==> config.mk <==
export PLATFORM = ihp-sg13g2
export DESIGN_NAME = nmos_sipo_rx_flat
export DESIGN_NICKNAME = d
export VERILOG_FILES = /design/src/rtl/nmos_sipo_rx_if.sv /design/src/rtl/nmos_sipo_rx.sv /design/src/flat_wrapper.sv
export SDC_FILE = /design/constraint.sdc
export NUM_CORES = 1
export LEC_CHECK = 0
export BUFFER_PORTS_ARGS = -buffer_cell sg13g2_buf_2
export CAP_MARGIN = 20
export CELL_PAD_IN_SITES_DETAIL_PLACEMENT = 1
export CELL_PAD_IN_SITES_GLOBAL_PLACEMENT = 1
export CORE_MARGIN = 20
export CORE_UTILIZATION = 43
export CTS_BUF_LIST = sg13g2_buf_4
export DETAILED_ROUTE_END_ITERATION = 10
export HOLD_SLACK_MARGIN = 0.06
export PLACE_DENSITY_LB_ADDON = 0.1
export SLEW_MARGIN = 15
export SYNTH_ARGS = -nofsm -noshare
export SYNTH_HDL_FRONTEND = slang
export SYNTH_SLANG_ARGS = --single-unit
==> constraint.sdc <==
create_clock -name main_clk -period 1.19 [get_ports main_clk]
set_input_delay 0.1785 -clock main_clk [delete_from_list [all_inputs] [get_ports main_clk]]
set_output_delay 0.1785 -clock main_clk [all_outputs]
set_load 0.005 [all_outputs]
==> src/rtl/nmos_sipo_rx_if.sv <==
// rtl/nmos_sipo_rx_if.sv - phase-enable, serial-in and parallel-out bundle for nmos_sipo_rx
interface nmos_sipo_rx_if #(
  parameter int WIDTH = 8
);
  localparam int CW = $clog2(WIDTH + 1);

  logic             C1;
  logic             C2;
  logic             D;
  logic             SH;
  logic             LD;
  logic [WIDTH-1:0] Q;
  logic [WIDTH-1:0] Q_n;
  logic [WIDTH-1:0] SQ;
  logic [CW-1:0]    CNT;
  logic             RDY;
  logic             OVF;
  logic             ERR;

  modport master (
    output C1, C2, D, SH, LD,
    input  Q, Q_n, SQ, CNT, RDY, OVF, ERR
  );

  modport slave (
    input  C1, C2, D, SH, LD,
    output Q, Q_n, SQ, CNT, RDY, OVF, ERR
  );
endinterface

==> src/rtl/nmos_sipo_rx.sv <==
// rtl/nmos_sipo_rx.sv - two-phase serial-in parallel-out receive register
module nmos_sipo_rx #(
  parameter int WIDTH     = 8,
  parameter bit MSB_FIRST = 1'b1
) (
  input  logic          main_clk,
  input  logic          rst,
  nmos_sipo_rx_if.slave rx
);
  localparam int            CW   = $clog2(WIDTH + 1);
  localparam logic [CW-1:0] FULL = CW'(WIDTH);

  logic [WIDTH-1:0] s1;
  logic [WIDTH-1:0] s2;
  logic [WIDTH-1:0] q;
  logic [WIDTH-1:0] shift_word;
  logic [CW-1:0]    cnt;
  logic             pend;
  logic             ovf;
  logic             err;

  // Shift always feeds from the committed slave stage, so repeated PHI2
  // shifts without a PHI1 commit overwrite rather than accumulate.
  always_comb begin
    shift_word = '0;
    if (MSB_FIRST) shift_word = {s1[WIDTH-2:0], rx.D};
    else           shift_word = {rx.D, s1[WIDTH-1:1]};
  end

  always_ff @(posedge main_clk or posedge rst) begin
    if (rst) begin
      s1   <= '0;
      s2   <= '0;
      q    <= '0;
      cnt  <= '0;
      pend <= 1'b0;
      ovf  <= 1'b0;
      err  <= 1'b0;
    end else begin
      if (rx.LD) begin
        q   <= s1;
        ovf <= 1'b0;
        cnt <= '0;
      end
      if (rx.C1 && rx.C2) begin
        err <= 1'b1;
      end else if (rx.C2) begin
        if (rx.SH) begin
          s2   <= shift_word;
          pend <= 1'b1;
        end
      end else if (rx.C1) begin
        s1 <= s2;
        if (pend) begin
          pend <= 1'b0;
          // A load on the commit edge restarts the count with this bit.
          if (rx.LD)            cnt <= CW'(1);
          else if (cnt == FULL) ovf <= 1'b1;
          else                  cnt <= cnt + CW'(1);
        end
      end
    end
  end

  assign rx.Q   = q;
  assign rx.Q_n = ~q;
  assign rx.SQ  = s1;
  assign rx.CNT = cnt;
  assign rx.RDY = (cnt == FULL);
  assign rx.OVF = ovf;
  assign rx.ERR = err;
endmodule

==> src/flat_wrapper.sv <==
// flat-port wrapper written by rule: the top's interface ports become plain ports
module nmos_sipo_rx_flat 
#(
  parameter int WIDTH     = 8,
  parameter bit MSB_FIRST = 1'b1
)
  (main_clk, rst, rx_C1, rx_C2, rx_D, rx_SH, rx_LD, rx_Q, rx_Q_n, rx_SQ, rx_CNT, rx_RDY, rx_OVF, rx_ERR);
  nmos_sipo_rx_if #(.WIDTH(WIDTH)) rx_i ();
  input  logic main_clk;
  input  logic rst;
  input wire logic [$bits(rx_i.C1)-1:0] rx_C1;
  input wire logic [$bits(rx_i.C2)-1:0] rx_C2;
  input wire logic [$bits(rx_i.D)-1:0] rx_D;
  input wire logic [$bits(rx_i.SH)-1:0] rx_SH;
  input wire logic [$bits(rx_i.LD)-1:0] rx_LD;
  output wire logic [$bits(rx_i.Q)-1:0] rx_Q;
  output wire logic [$bits(rx_i.Q_n)-1:0] rx_Q_n;
  output wire logic [$bits(rx_i.SQ)-1:0] rx_SQ;
  output wire logic [$bits(rx_i.CNT)-1:0] rx_CNT;
  output wire logic [$bits(rx_i.RDY)-1:0] rx_RDY;
  output wire logic [$bits(rx_i.OVF)-1:0] rx_OVF;
  output wire logic [$bits(rx_i.ERR)-1:0] rx_ERR;
  assign rx_i.C1 = rx_C1;
  assign rx_i.C2 = rx_C2;
  assign rx_i.D = rx_D;
  assign rx_i.SH = rx_SH;
  assign rx_i.LD = rx_LD;
  assign rx_Q = rx_i.Q;
  assign rx_Q_n = rx_i.Q_n;
  assign rx_SQ = rx_i.SQ;
  assign rx_CNT = rx_i.CNT;
  assign rx_RDY = rx_i.RDY;
  assign rx_OVF = rx_i.OVF;
  assign rx_ERR = rx_i.ERR;
  nmos_sipo_rx #(.WIDTH(WIDTH), .MSB_FIRST(MSB_FIRST)) u_core (.main_clk(main_clk), .rst(rst), .rx(rx_i));
endmodule
==> ihp-sg13g2_excerpts/config.mk <==
# From ihp-sg13g2/config.mk (excerpt)
# A value set with ?= is a default, which the design's own settings replace.
export DONT_USE_CELLS += \
sg13g2_lgcp_1 \
sg13g2_sighold \
sg13g2_slgcp_1 \
sg13g2_dfrbp_2
export IO_PLACER_V ?= Metal2
export IO_PLACER_H ?= Metal3
export CORE_MARGIN ?= 17.5
export PLACE_DENSITY ?= 0.65
export MIN_ROUTING_LAYER    ?= Metal2
export MAX_ROUTING_LAYER    ?= Metal5
==> ihp-sg13g2_excerpts/tech.lef <==
# From ihp-sg13g2/lef/sg13g2_tech.lef (excerpt)
LAYER Metal2
  TYPE ROUTING ;
  DIRECTION VERTICAL ;
  PITCH 0.48 ;
  WIDTH 0.20 ;
END Metal2
LAYER Metal3
  TYPE ROUTING ;
  DIRECTION HORIZONTAL ;
  PITCH 0.42 ;
  WIDTH 0.20 ;
END Metal3
LAYER Metal4
  TYPE ROUTING ;
  DIRECTION VERTICAL ;
  PITCH 0.48 ;
  WIDTH 0.20 ;
END Metal4
LAYER Metal5
  TYPE ROUTING ;
  DIRECTION HORIZONTAL ;
  PITCH 0.42 ;
  WIDTH 0.20 ;
END Metal5
# From ihp-sg13g2/lef/sg13g2_stdcell.lef (excerpt)
SITE CoreSite
  CLASS CORE ;
  SIZE 0.48 BY 3.78 ;
END CoreSite
==> ihp-sg13g2_excerpts/setRC.tcl <==
# From ihp-sg13g2/setRC.tcl (excerpt)
# Resistance in kohm and capacitance in pF, per um of wire. Final timing uses extracted values instead.
set_layer_rc -layer Metal2 -resistance 2.53519E-03 -capacitance 1.69121E-04
set_layer_rc -layer Metal3 -resistance 1.54329E-03 -capacitance 1.82832E-04
set_layer_rc -layer Metal4 -resistance 6.31424E-04 -capacitance 1.66454E-04
set_layer_rc -layer Metal5 -resistance 6.84051E-04 -capacitance 8.57431E-05
set_wire_rc -signal -resistance 2.07259E-03 -capacitance 1.73072E-04
set_wire_rc -clock -resistance 2.48603E-03 -capacitance 1.44812E-04
==> ihp-sg13g2_excerpts/cells.lib <==
/* Parts of the Liberty data used for synthesis and timing (excerpt, values as in the source). It
   holds, for a selection of cell families, the type with the most instances after synthesis of the
   first run. Some cells of the worst setup path after layout of the first run are included. Delay
   tables are given for some arcs of that path, cut to the rows and columns near its slews and
   loads. The other tables are samples, cut to their first index points. Everything else is left
   out. */
/* ihp-sg13g2/lib/sg13g2_stdcell_typ_1p20V_25C.lib */
library (sg13g2_stdcell_typ_1p20V_25C) {
  delay_model : table_lookup;
  capacitive_load_unit (1,pf);
  leakage_power_unit : "1pW";
  time_unit : "1ns";
  voltage_unit : "1V";
  nom_temperature : 25;
  nom_voltage : 1.2;
  operating_conditions (sg13g2_stdcell_typ_1p20V_25C) {
    process : 1;
    temperature : 25;
    voltage : 1.2;
  }
  lu_table_template (TIMING_DELAY_7x7ds1) {
    variable_1 : input_net_transition;
    variable_2 : total_output_net_capacitance;
  }
  power_lut_template (passive_POWER_7x1ds1) {
    variable_1 : input_transition_time;
  }
  cell (sg13g2_buf_2) {
    area : 9.072;
    pin (X) {
      direction : "output";
      function : "A";
      timing () {
        related_pin : "A";
        timing_sense : positive_unate;
        timing_type : combinational;
        cell_rise (TIMING_DELAY_7x7ds1) {
          index_1 ("0.0186, 0.0966");
          index_2 ("0.001, 0.0468");
          values ( \
            "0.0560683, 0.126202", \
            "0.0935084, 0.164723" \
          );
        }
      }
    }
    pin (A) {
      direction : "input";
      capacitance : 0.00261926;
    }
  }
  cell (sg13g2_dfrbpq_1) {
    area : 48.9888;
    cell_leakage_power : 510.516;
    pin (Q) {
      direction : "output";
      function : "IQ";
      timing () {
        related_pin : "CLK";
        timing_sense : non_unate;
        timing_type : rising_edge;
        cell_fall (TIMING_DELAY_7x7ds1) {
          index_1 ("0.0186, 0.0966, 0.174");
          index_2 ("0.001, 0.0234");
          values ( \
            "0.154285, 0.209118", \
            "0.191894, 0.246853", \
            "0.217177, 0.272107" \
          );
        }
      }
    }
    pin (CLK) {
      direction : "input";
      capacitance : 0.00276968;
      internal_power () {
        rise_power (passive_POWER_7x1ds1) {
          index_1 ("0.0186, 0.0966");
          values ( \
            "0.0110468, 0.0106605" \
          );
        }
      }
    }
    pin (D) {
      direction : "input";
      capacitance : 0.00141962;
    }
    pin (RESET_B) {
      direction : "input";
      capacitance : 0.00508666;
    }
    ff (IQ,IQN) {
      clear : "RESET_B'";
      clocked_on : "CLK";
      next_state : "D";
    }
  }
  cell (sg13g2_mux2_1) {
    area : 18.144;
    cell_leakage_power : 246.339;
    pin (X) {
      direction : "output";
      function : "(!S*A0)+(S*A1)";
    }
    pin (A0) {
      direction : "input";
      capacitance : 0.00278055;
    }
    pin (A1) {
      direction : "input";
      capacitance : 0.00288461;
    }
    pin (S) {
      direction : "input";
      capacitance : 0.00505031;
    }
  }
  cell (sg13g2_nand2_1) {
    area : 7.2576;
    cell_leakage_power : 81.2456;
    pin (Y) {
      direction : "output";
      function : "!(A*B)";
    }
    pin (A) {
      direction : "input";
      capacitance : 0.00288593;
    }
    pin (B) {
      direction : "input";
      capacitance : 0.00297812;
    }
  }
  cell (sg13g2_nand2b_1) {
    area : 9.072;
    pin (Y) {
      direction : "output";
      function : "!(!A_N*B)";
      timing () {
        related_pin : "A_N";
        timing_sense : positive_unate;
        timing_type : combinational;
        cell_fall (TIMING_DELAY_7x7ds1) {
          index_1 ("0.0186, 0.0966, 0.174");
          index_2 ("0.001, 0.0234, 0.039");
          values ( \
            "0.0626503, 0.158686, 0.222765", \
            "0.0948581, 0.191487, 0.25572", \
            "0.11484, 0.211766, 0.276001" \
          );
        }
      }
    }
    pin (A_N) {
      direction : "input";
      capacitance : 0.00224218;
    }
    pin (B) {
      direction : "input";
      capacitance : 0.00302537;
    }
  }
  cell (sg13g2_nor3_1) {
    area : 9.072;
    pin (Y) {
      direction : "output";
      function : "!(A+B+C)";
      timing () {
        related_pin : "C";
        timing_sense : negative_unate;
        timing_type : combinational;
        cell_rise (TIMING_DELAY_7x7ds1) {
          index_1 ("0.0186, 0.0966, 0.174");
          index_2 ("0.001, 0.0234");
          values ( \
            "0.05497, 0.255903", \
            "0.079928, 0.28532", \
            "0.0963977, 0.315647" \
          );
        }
      }
    }
    pin (A) {
      direction : "input";
      capacitance : 0.00301098;
    }
    pin (B) {
      direction : "input";
      capacitance : 0.00302226;
    }
    pin (C) {
      direction : "input";
      capacitance : 0.00289876;
    }
  }
  cell (sg13g2_o21ai_1) {
    area : 9.072;
    cell_leakage_power : 126.64;
    pin (Y) {
      direction : "output";
      function : "!((A1+A2)*B1)";
    }
    pin (A1) {
      direction : "input";
      capacitance : 0.00337155;
    }
    pin (A2) {
      direction : "input";
      capacitance : 0.0033406;
    }
    pin (B1) {
      direction : "input";
      capacitance : 0.00320963;
    }
  }
}
The excerpt's cells in the synthesized netlist of the first run
Instances and area: dfrbpq_1 (number 31, area of all instances 1518.7 sq um); mux2_1 (number 16, area of all instances 290.3 sq um); o21ai_1 (number 12, area of all instances 108.9 sq um); nand2_1 (number 11, area of all instances 79.8 sq um); nand2b_1 (number 3, area of all instances 27.2 sq um); buf_2 (number 2, area of all instances 18.1 sq um); nor3_1 (number 1, area of all instances 9.1 sq um); types not in the excerpt (12) (number 28, area of all instances 254.0 sq um); all cells (number 104, area of all instances 2306.1 sq um).

Cell delays on the worst setup path of the routed design of the first run
Extracted parasitics: loads include the wires, and delays are computed at the effective capacitance, not at the whole load.

Path kind: flip-flop to output port. Launch clock arrival: 0.2104 ns.

Arc by arc: dfrbpq_1 (arc CLK to Q, edge in and out rise to fall, wire delay to the input 0.0000 ns, slew at the input 0.0363 ns, load 0.0191 pF, cell delay 0.2070 ns); nand2b_1 (arc A_N to Y, edge in and out fall to fall, wire delay to the input 0.0002 ns, slew at the input 0.0664 ns, load 0.0121 pF, cell delay 0.1302 ns); nor3_1 (arc C to Y, edge in and out fall to rise, wire delay to the input 0.0001 ns, slew at the input 0.0852 ns, load 0.0032 pF, cell delay 0.0968 ns); buf_2 (arc A to X, edge in and out rise to rise, wire delay to the input 0.0000 ns, slew at the input 0.0901 ns, load 0.0078 pF, cell delay 0.1010 ns).

Data arrival time: 0.7458 ns. Data required time: 1.0115 ns. Slack: 0.2658 ns.

==> flow_metrics.tcl, run 1 <==
set metrics [dict create \
    finalSetupViolCount 0 \
    drt_wl_total_mm 4.049 \
    slew_headroom_pct 90.00 \
    cts_tree "built" \
    min_to "u_core.rx.OVF" \
    fin_tns_setup_ns 0 \
    p_leak_nw 137.2 \
    gp_congestion 0.4944 \
    tightest_slew_ns 0.2508 \
    outcome "complete, no violations" \
    rrSetupSlack_ns 0.32 \
    areaGrowthSynthToFinish_pct 21.56 \
    synthSimpleGateAreaFrac_pct 9.363 \
    synth.distinct_cells 19 \
    mostFrequentLayoutCells "buf_2 (37), dfrbpq_1 (31), mux2_1 (16), inv_1 (12), o21ai_1 (12)" \
    cp.arrival_ns 0.75 \
    max-vdd-ir-drop_v 0.004256 \
    clockRootBuffer "buf_4" \
    yosys-mux-area-fraction_pct 12.59 \
    synth_top_area_cell "dfrbpq_1" \
    synth_seq_cells 31 \
    drc 0 \
    reg2reg_to "u_core.rx.OVF" \
    syn_nets 111 \
    start_util_pct 46.45 \
    grt_remaining_overflow 0 \
    die_w_um 113.2 \
    synth_xor_area_share_pct 0 \
    taps 0 \
    dr_wl_metal4_um 10 \
    max_freq_mhz 1082 \
    cp-start-kind "flop" \
    post-route-period-util_pct 77.67 \
    rows 18 \
    die_y_um 113.2 \
    hold_path_startpoint "rx_LD" \
    endpoint_kind "primary output" \
    clk_pin_slew_worst_paths_ns 0.04 \
    drive_above_1_share_pct 32.05 \
    synth.avg_cell_area_um2 22.17 \
    place_inst 146 \
    crit_start "u_core.rx.CNT[2]" \
    drt-wirelength-per-cell_um 25.96 \
    metal2_length_mm 2.131 \
    ctsResizeCount 0 \
    r2r_start "u_core.pend" \
    finalNonFillerCells 156 \
    drv_cap 0 \
    fill_cells 315 \
    fin_nets 164 \
    synth_comb_area_leader "multiplexers" \
    antennaDiodeCount 0 \
    viasPerCell 5.596 \
    drt_iter0_markers 30 \
    grt_max_degree 9 \
    num_vias 873 \
    holdPathStages 2 \
    crit_required_ns 1.01 \
    yosys_warnings 1 \
    first_pass_iters 4 \
    cts.sinks 31 \
    drv_fanout 0 \
    grt_pass1_wl_mm 6.372 \
    ctsHoldBuffers 0 \
    core_um2 4964 \
    grt_pass1_vias 994 \
    synth_top_area_share_pct 65.85 \
    skew_ns 0.003023 \
    hold_viol 0 \
    cts_setup_buffers 0 \
    cts_inserted_buffers 9 \
    track_usage_pct 4.749 \
    synthesis.area_um2 2306 \
    die_area_um2 12820 \
    dr_wl_metal3_mm 1.908 \
    final_antenna_net_count 0 \
    period_needed_ns 0.9242 \
    synthTopCellsByArea "dfrbpq_1 (66%), mux2_1 (13%), o21ai_1 (4.7%)" \
    reg2reg_depth 3 \
    htree_num_levels 3 \
    rsz0062_at_grt "no" \
    port_buffers 37 \
    seq_area_frac_synth_pct 65.85 \
    pwr_density_cell_nw_per_um2 975.2 \
    hold_class "primary input to flop" \
    synth-compound-area-share_pct 7.552 \
    crit_type "flop to primary output" \
    final_common_cell "buf_2" \
    clkLatencyLatePin_ns 0.21 \
    io_pins 38 \
    slew_violations 0 \
    worstPathMaxFanout 5 \
    clock_path_buffers 2 \
    antenna_found_initial 0 \
    place_hpwl_mm 3.188 \
    synthCells 104 \
]
==> layout make-up <==
type | count | area [µm²] | area share (%)
Sequential cell | 31 | 1519 | 54.17
Timing Repair Buffer | 47 | 408.2 | 14.56
Clock buffer | 9 | 130.6 | 4.660
Clock inverter | 1 | 5.443 | 0.1942
Inverter | 11 | 59.88 | 2.136
Multi-Input combinational cell | 57 | 680.4 | 24.27
==> how the worst max path moves through the flow <==
stage               slack (ns)       endpoint
finish                    0.27         rx_RDY
global placement          0.27  u_core.rx.OVF
detailed placement        0.24  u_core.rx.OVF
CTS                       0.25         rx_RDY
floorplan                 0.27    u_core.pend
global route              0.19         rx_RDY
==> Yosys cell counts <==
cell      number
a21o_1         1
a21oi_1        3
a21oi_2        1
a22oi_1        1
buf_1          2
buf_2          2
buf_4          1
dfrbpq_1      31
inv_1         11
mux2_1        16
nand2_1       11
nand2b_1       3
nand3_1        1
nand3b_1       2
nor2_1         1
nor3_1         1
o21ai_1       12
or3_2          3
or4_1          1
==> power breakdown <==
group	internal [mW]	total, mW	switching [mW]
sequential	1.74	1.85	0.102
clock	0.278	0.505	0.227
combinational	0.227	0.383	0.156
total	2.25	2.73	0.485
==> per-stage QoR <==
step                      hold slack (ns)  util [%]  power, mW  setup WS (ns)  cell area [µm²]
after floorplan                    0.2661         -      2.016         0.2675             2306
after global placement             0.2774     53.73      2.248         0.2738             2667
after detailed placement           0.2807     53.73      2.265         0.2367             2667
after CTS                          0.1167     56.47      2.776         0.2501             2803
after global routing               0.1159     56.47      2.871         0.1938             2803
final                              0.1217     56.47      2.734         0.2658             2803
==> state kept, by name, summed over array words and instances, names as in the netlist <==
signal / cells
u_core.rx.CNT: 4
u_core.rx.SQ: 8
u_core.rx.ERR: 1
u_core.pend: 1
u_core.rx.Q: 8
u_core.s2: 8
u_core.rx.OVF: 1
==> critical path, stage by stage (launching register included) <==
cell,delay (ns)
dfrbpq_1,0.21
nand2b_1,0.13
nor3_1,0.10
buf_2,0.10
==> routing by layer <==
metal	share of wire, %	vias to the layer above	global-route usage (%)
Metal5	0	-	0
Metal4	0.25	0	0
Metal3	47	2	7.756
Metal2	53	392	11.73
Metal1	-	479	-
==> cells by family after synthesis <==
family,count (synthesis)
DFF,31
and+or+nand+nor,23
AOI/OAI and AO/OA,18
muxes,16
buffers and inverters,16
No activity file was read; power rests on OpenSTA's default activity.
==> run 2: changes to the inputs <==
Settings changed: ABC_AREA set to 1, CORE_UTILIZATION 43 to 38.
Clock period 1.19 ns to 0.85 ns, I/O delays scaled along.
==> run 2 against run 1 <==
Area after synthesis rose by 1.6%. Clock power rose by 44%. Combinational power rose by 16%. Wire length rose by 13%. Hold slack got worse by 0.035 ns. Flip-flop and latch count did not move. Via count rose by 16%. Power rose by 29%. Register-to-register slack got worse by 0.26 ns. Clock skew rose by 0.0013 ns. Cell area rose by 5.8%. Critical path type unchanged. Largest power group unchanged. Highest routed layer unchanged.
==> flow_metrics.tcl, run 2 <==
set metrics [dict create \
    drc 0 \
    synthTopCellsByArea "dfrbpq_1 (65%), nand2_1 (7.1%), o21ai_1 (6.2%)" \
    grt_pass1_vias 1098 \
    tightest_slew_ns 0.1640 \
    taps 0 \
    crit_family "flip-flops" \
    areaGrowthSynthToFinish_pct 26.57 \
    drive_above_1_share_pct 36.08 \
    hold_viol 0 \
    syn_nets 141 \
    drt-wirelength-per-cell_um 23.61 \
    htree_num_levels 3 \
    synth_top_area_cell "dfrbpq_1" \
    die_y_um 118.5 \
    synth_top_area_share_pct 64.83 \
    drv_cap 0 \
    internal-power_mw 2.888 \
    crit_required_ns 0.72 \
    cts_tree "built" \
    antenna_found_initial 0 \
    max_freq_mhz 1191 \
    cts.sinks 31 \
    hold_class "primary input to flop" \
    antennaDiodeCount 0 \
    outcome "complete, no violations" \
    die_w_um 118.5 \
    finalSetupViolCount 0 \
    p_leak_nw 180.5 \
    start_util_pct 39.60 \
    pwr-share-seq_pct 66.9 \
    switching_share_pct 18.36 \
    crit_path_max_incr_delay_ns 0.19 \
    io_pins 38 \
    fin_nets 202 \
    place_inst 178 \
    fin_tns_setup_ns 0 \
    drt_iter0_markers 47 \
    comb_power_share_pct 12.6 \
    fill_cells 414 \
    synthFlopType "dfrbpq_1" \
    gp_congestion 0.5006 \
    yosys_warnings 1 \
    max-vdd-ir-drop_v 0.007404 \
    rsz0062_at_grt "yes" \
    worstPathMaxFanout 2 \
    synthesis.area_um2 2342 \
    clk_pin_slew_worst_paths_ns 0.04 \
    slew_violations 0 \
    place_hpwl_mm 3.424 \
    p_sw_mw 0.6496 \
    num_vias 1014 \
    clockPowerShare_pct 20.5 \
    crit_type "flop to primary output" \
    cp.arrival_ns 0.71 \
    skew_ns 0.004361 \
    mostFrequentLayoutCells "buf_2 (42), dfrbpq_1 (28), nand2_1 (21), inv_1 (20), o21ai_1 (16)" \
    synthCells 134 \
    clkLatencyLatePin_ns 0.22 \
    holdWs_ns 0.08664 \
    clockRootBuffer "buf_4" \
    grt_max_degree 9 \
    grt_remaining_overflow 0 \
    post-route-period-util_pct 98.79 \
    final_antenna_net_count 0 \
    slowest_stage "dfrbpq_2" \
    synth.distinct_cells 20 \
    total_power_mw 3.538 \
    rows 20 \
    ctsHoldBuffers 0 \
    grt_pass1_wl_mm 7.149 \
    period_needed_ns 0.8397 \
    post-route-util_pct 50.12 \
    critPathBufInv 2 \
    port_buffers 37 \
    pwr_density_cell_nw_per_um2 1193 \
    die_area_um2 14040 \
    final_common_cell "buf_2" \
    first_pass_iters 4 \
    seq_area_frac_synth_pct 64.83 \
    synth_most_common_cell "dfrbpq_1" \
    finalNonFillerCells 194 \
    clock_path_buffers 2 \
    drv_fanout 0 \
    synth.avg_cell_area_um2 17.48 \
    worstPathCellList "inv_2, nand2_2, nor3_2, buf_2" \
    synth_common_cells "dfrbpq_1 (31), inv_1 (23), nand2_1 (23)" \
    cp-start-kind "flop" \
    core_um2 5915 \
    slew_headroom_pct 93.46 \
    endpoint_kind "primary output" \
    viasPerCell 5.227 \
    cts_inserted_buffers 9 \
    synth_seq_cells 31 \
    drt_wl_total_mm 4.580 \
    track_usage_pct 4.949 \
]
## run 2: cell types whose count changed after synthesis, moves of 2 or more
cell      change
a21oi_1       +5
inv_1        +12
mux2_1       -14
nand2_1      +12
nand2_2       +3
nand2b_1      -2
nor2_1       +11
o21ai_1       +4
or3_2         -3
## run 2: final timing paths
check                                 start  slack [ns]              end  cells past startpoint
setup / recovery           u_core.rx.CNT[1]        0.01           rx_RDY                      4
hold / removal                         rx_D        0.09     u_core.s2[0]                      3
setup reg to reg           u_core.rx.CNT[1]        0.06    u_core.rx.OVF                      7
hold reg to reg               u_core.rx.ERR        0.29    u_core.rx.ERR                      1
max in group asynchronous               rst        0.47    u_core.rx.OVF                      3
min in group asynchronous               rst        0.17  u_core.rx.SQ[6]                      2
## run 2: stage by stage
stage	worst slack, ns	cell area, µm²
floorplan	0.1769	2344
global placement	0.08732	2747
detailed placement	0.07338	2747
CTS	0.001999	2945
global route	-0.05071	2965
finish	0.01029	2965
## run 2: final cells by class
| class | count | area, µm² | area share (%) |
|---|---|---|---|
| Sequential cell | 31 | 1524 | 51.41 |
| Multi-Input combinational cell | 74 | 671.3 | 22.64 |
| Timing Repair Buffer | 55 | 489.9 | 16.52 |
| Inverter | 24 | 143.3 | 4.835 |
| Clock buffer | 9 | 130.6 | 4.406 |
| Clock inverter | 1 | 5.443 | 0.1836 |
## run 2: metal layers
metal   track usage (%)  wire, µm  vias to the layer above
Metal2            13.08      2639                      453
Metal5                0         0                        -
Metal1                -         -                      557
Metal3            7.448      1927                        4
Metal4                0        13                        0
## run 2: repair_timing
action	CTS	global route
setup endpoints to repair	1	4
setup buffers	6	2
pin swaps	2	3
resized for setup	6	7
## run 2: cell families (layout without fill, tap and decap cells)
kind of cell	count (synthesis)	count (layout)	share of synthesized area (%)
xor+xnor	1	1	0.6197
buf+inv	29	89	7.436
compound gates	25	25	9.837
flops	31	31	64.83
simple gates	46	46	15.72
mux	2	2	1.549
## run 2: power groups by stage
stage	clock, mW	sequential (mW)	combinational [mW]
CTS	0.749	2.37	0.466
global route	0.819	2.39	0.508
finish	0.725	2.37	0.446
global placement	0	2.38	0.439
detailed placement	0	2.39	0.452
floorplan	0	2.37	0.194
## run 2: worst register-to-register path, stage by stage, from the launching register on
cell and delay [ns]:
dfrbpq_2 0.19, inv_2 0.04, nand2_2 0.06, nor3_2 0.10, buf_1 0.10, buf_2 0.08, inv_4 0.03, o21ai_1 0.07
==> run 3: changes to the inputs <==
Settings changed: PLACE_DENSITY_LB_ADDON 0.1 to 0.3.
==> run 3 against run 2 <==
Hold slack improved by 0.0040 ns. Combinational power rose by 1%. Global-route usage is essentially flat. Maximum frequency up 1.2%. Die area unchanged. Flip-flop and latch count unchanged. Wire length up 1.6%. Power is 0.28% higher. Utilization shrank 0.61 points. Critical endpoint unchanged. Highest routed layer is now Metal3. Largest cell class unchanged.
==> flow_metrics.tcl, run 3 (synthesized netlist as in run 2, its figures left out) <==
set metrics [dict create \
    outcome "complete, no violations" \
    clkLatencyLatePin_ns 0.22 \
    die_area_um2 14040 \
    grt_max_degree 9 \
    period_needed_ns 0.8294 \
    slew_headroom_pct 92.04 \
    pwr_density_cell_nw_per_um2 1212 \
    fin_ws_ns 0.02055 \
    p_leak_nw 181.9 \
    mostFrequentLayoutCells "buf_2 (38), dfrbpq_1 (29), nand2_1 (22), inv_1 (21), buf_1 (17)" \
    areaGrowthSynthToFinish_pct 25.02 \
    tightest_slew_ns 0.1995 \
    drt_iter0_markers 31 \
    worstPathMaxFanout 3 \
    cp.arrival_ns 0.70 \
    clock_path_buffers 2 \
    grt_remaining_overflow 0 \
    gp_congestion 0.5305 \
    drt_wl_total_mm 4.652 \
    post-route-util_pct 49.51 \
    viasPerCell 5.284 \
    hold_class "primary input to flop" \
    finalSetupViolCount 0 \
    die_y_um 118.5 \
    total_power_mw 3.548 \
    cts_tree "built" \
    final_area_um2 2928 \
    fill_cells 421 \
    cts_inserted_buffers 9 \
    drive_above_1_share_pct 30.93 \
    cts.sinks 31 \
    drv_fanout 0 \
    hold_viol 0 \
    cp-start-kind "flop" \
    drc 0 \
    place_hpwl_mm 3.731 \
    rsz0062_at_grt "yes" \
    track_usage_pct 4.964 \
    post-route-period-util_pct 97.58 \
    taps 0 \
    final_common_cell "buf_2" \
    grt_pass1_vias 1103 \
    port_buffers 37 \
    clockRootBuffer "buf_4" \
    core_um2 5915 \
    slew_violations 0 \
    rows 20 \
    first_pass_iters 4 \
    antennaDiodeCount 0 \
    clk_pin_slew_worst_paths_ns 0.04 \
    placed_cell_area_um2 2749 \
    drt-wirelength-per-cell_um 23.98 \
    skew_ns 0.001077 \
    final_antenna_net_count 0 \
    die_w_um 118.5 \
    antenna_found_initial 0 \
    htree_num_levels 3 \
    max_freq_mhz 1206 \
    io_pins 38 \
    pre_cts_ws_ns 0.04336 \
    grt_pass1_wl_mm 7.156 \
    endpoint_kind "primary output" \
    crit_required_ns 0.72 \
    fin_nets 202 \
    crit_type "flop to primary output" \
    max-vdd-ir-drop_v 0.004812 \
    drv_cap 0 \
    start_util_pct 39.60 \
    num_vias 1025 \
]
[run 3: per-layer routing]
metal | up-vias | part of all wire [%] | wire [µm] | GRT usage [%]
Metal5 | - | 0 | 0 | 0
Metal4 | 0 | 0 | 0 | 0
Metal1 | 562 | - | - | -
Metal3 | 0 | 44 | 2070 | 7.704
Metal2 | 463 | 56 | 2582 | 12.81
[run 3: power by group]
group / switching, mW / internal (mW)
Clock: 0.335 / 0.390
Combinational: 0.232 / 0.220
Sequential: 0.0962 / 2.28
Total: 0.663 / 2.88
[run 3: path summary, 6_finish.rpt]
path	endpoint	startpoint	slack, ns	cells after the start
max in group asynchronous	u_core.rx.Q[1]	rst	0.42	3
max reg2reg	u_core.rx.CNT[3]	u_core.pend	0.09	4
min reg2reg	u_core.pend	u_core.pend	0.29	2
min in group asynchronous	u_core.rx.ERR	rst	0.17	2
min	u_core.s2[0]	rx_D	0.09	3
max	rx_RDY	u_core.rx.CNT[0]	0.02	4
[run 3: area by class of cell]
cell class | count | area [µm²] | share of cell area [%]
clock buffers | 9 | 130.6 | 4.461
flip-flops and latches | 31 | 1522 | 51.98
inverters | 24 | 137.9 | 4.709
clock inverters | 1 | 5.443 | 0.1859
repair buffers | 55 | 468.1 | 15.99
multi-input cells | 74 | 664.1 | 22.68
[run 3: stage by stage]
stage | cells | hold slack [ns] | setup TNS [ns]
detailed placement | 181 | 0.2805 | 0
finish | 194 | 0.09067 | 0
global route | 194 | 0.07017 | -0.03583
floorplan | 134 | 0.2416 | 0
CTS | 191 | 0.08486 | 0
global placement | 181 | 0.2718 | 0
[run 3: critical path, cell delays in order (launching register included)]
cell and delay, ns:
dfrbpq_2 0.19, inv_2 0.04, nand2_2 0.06, nor3_2 0.10, buf_2 0.10
[run 3: timing repair]
| item | CTS | global route |
|---|---|---|
| pin swaps | 0 | 2 |
| resized for setup | 3 | 4 |
| hold buffers | 0 | 0 |
| setup endpoints to repair | 1 | 2 |
| setup buffers | 0 | 3 |
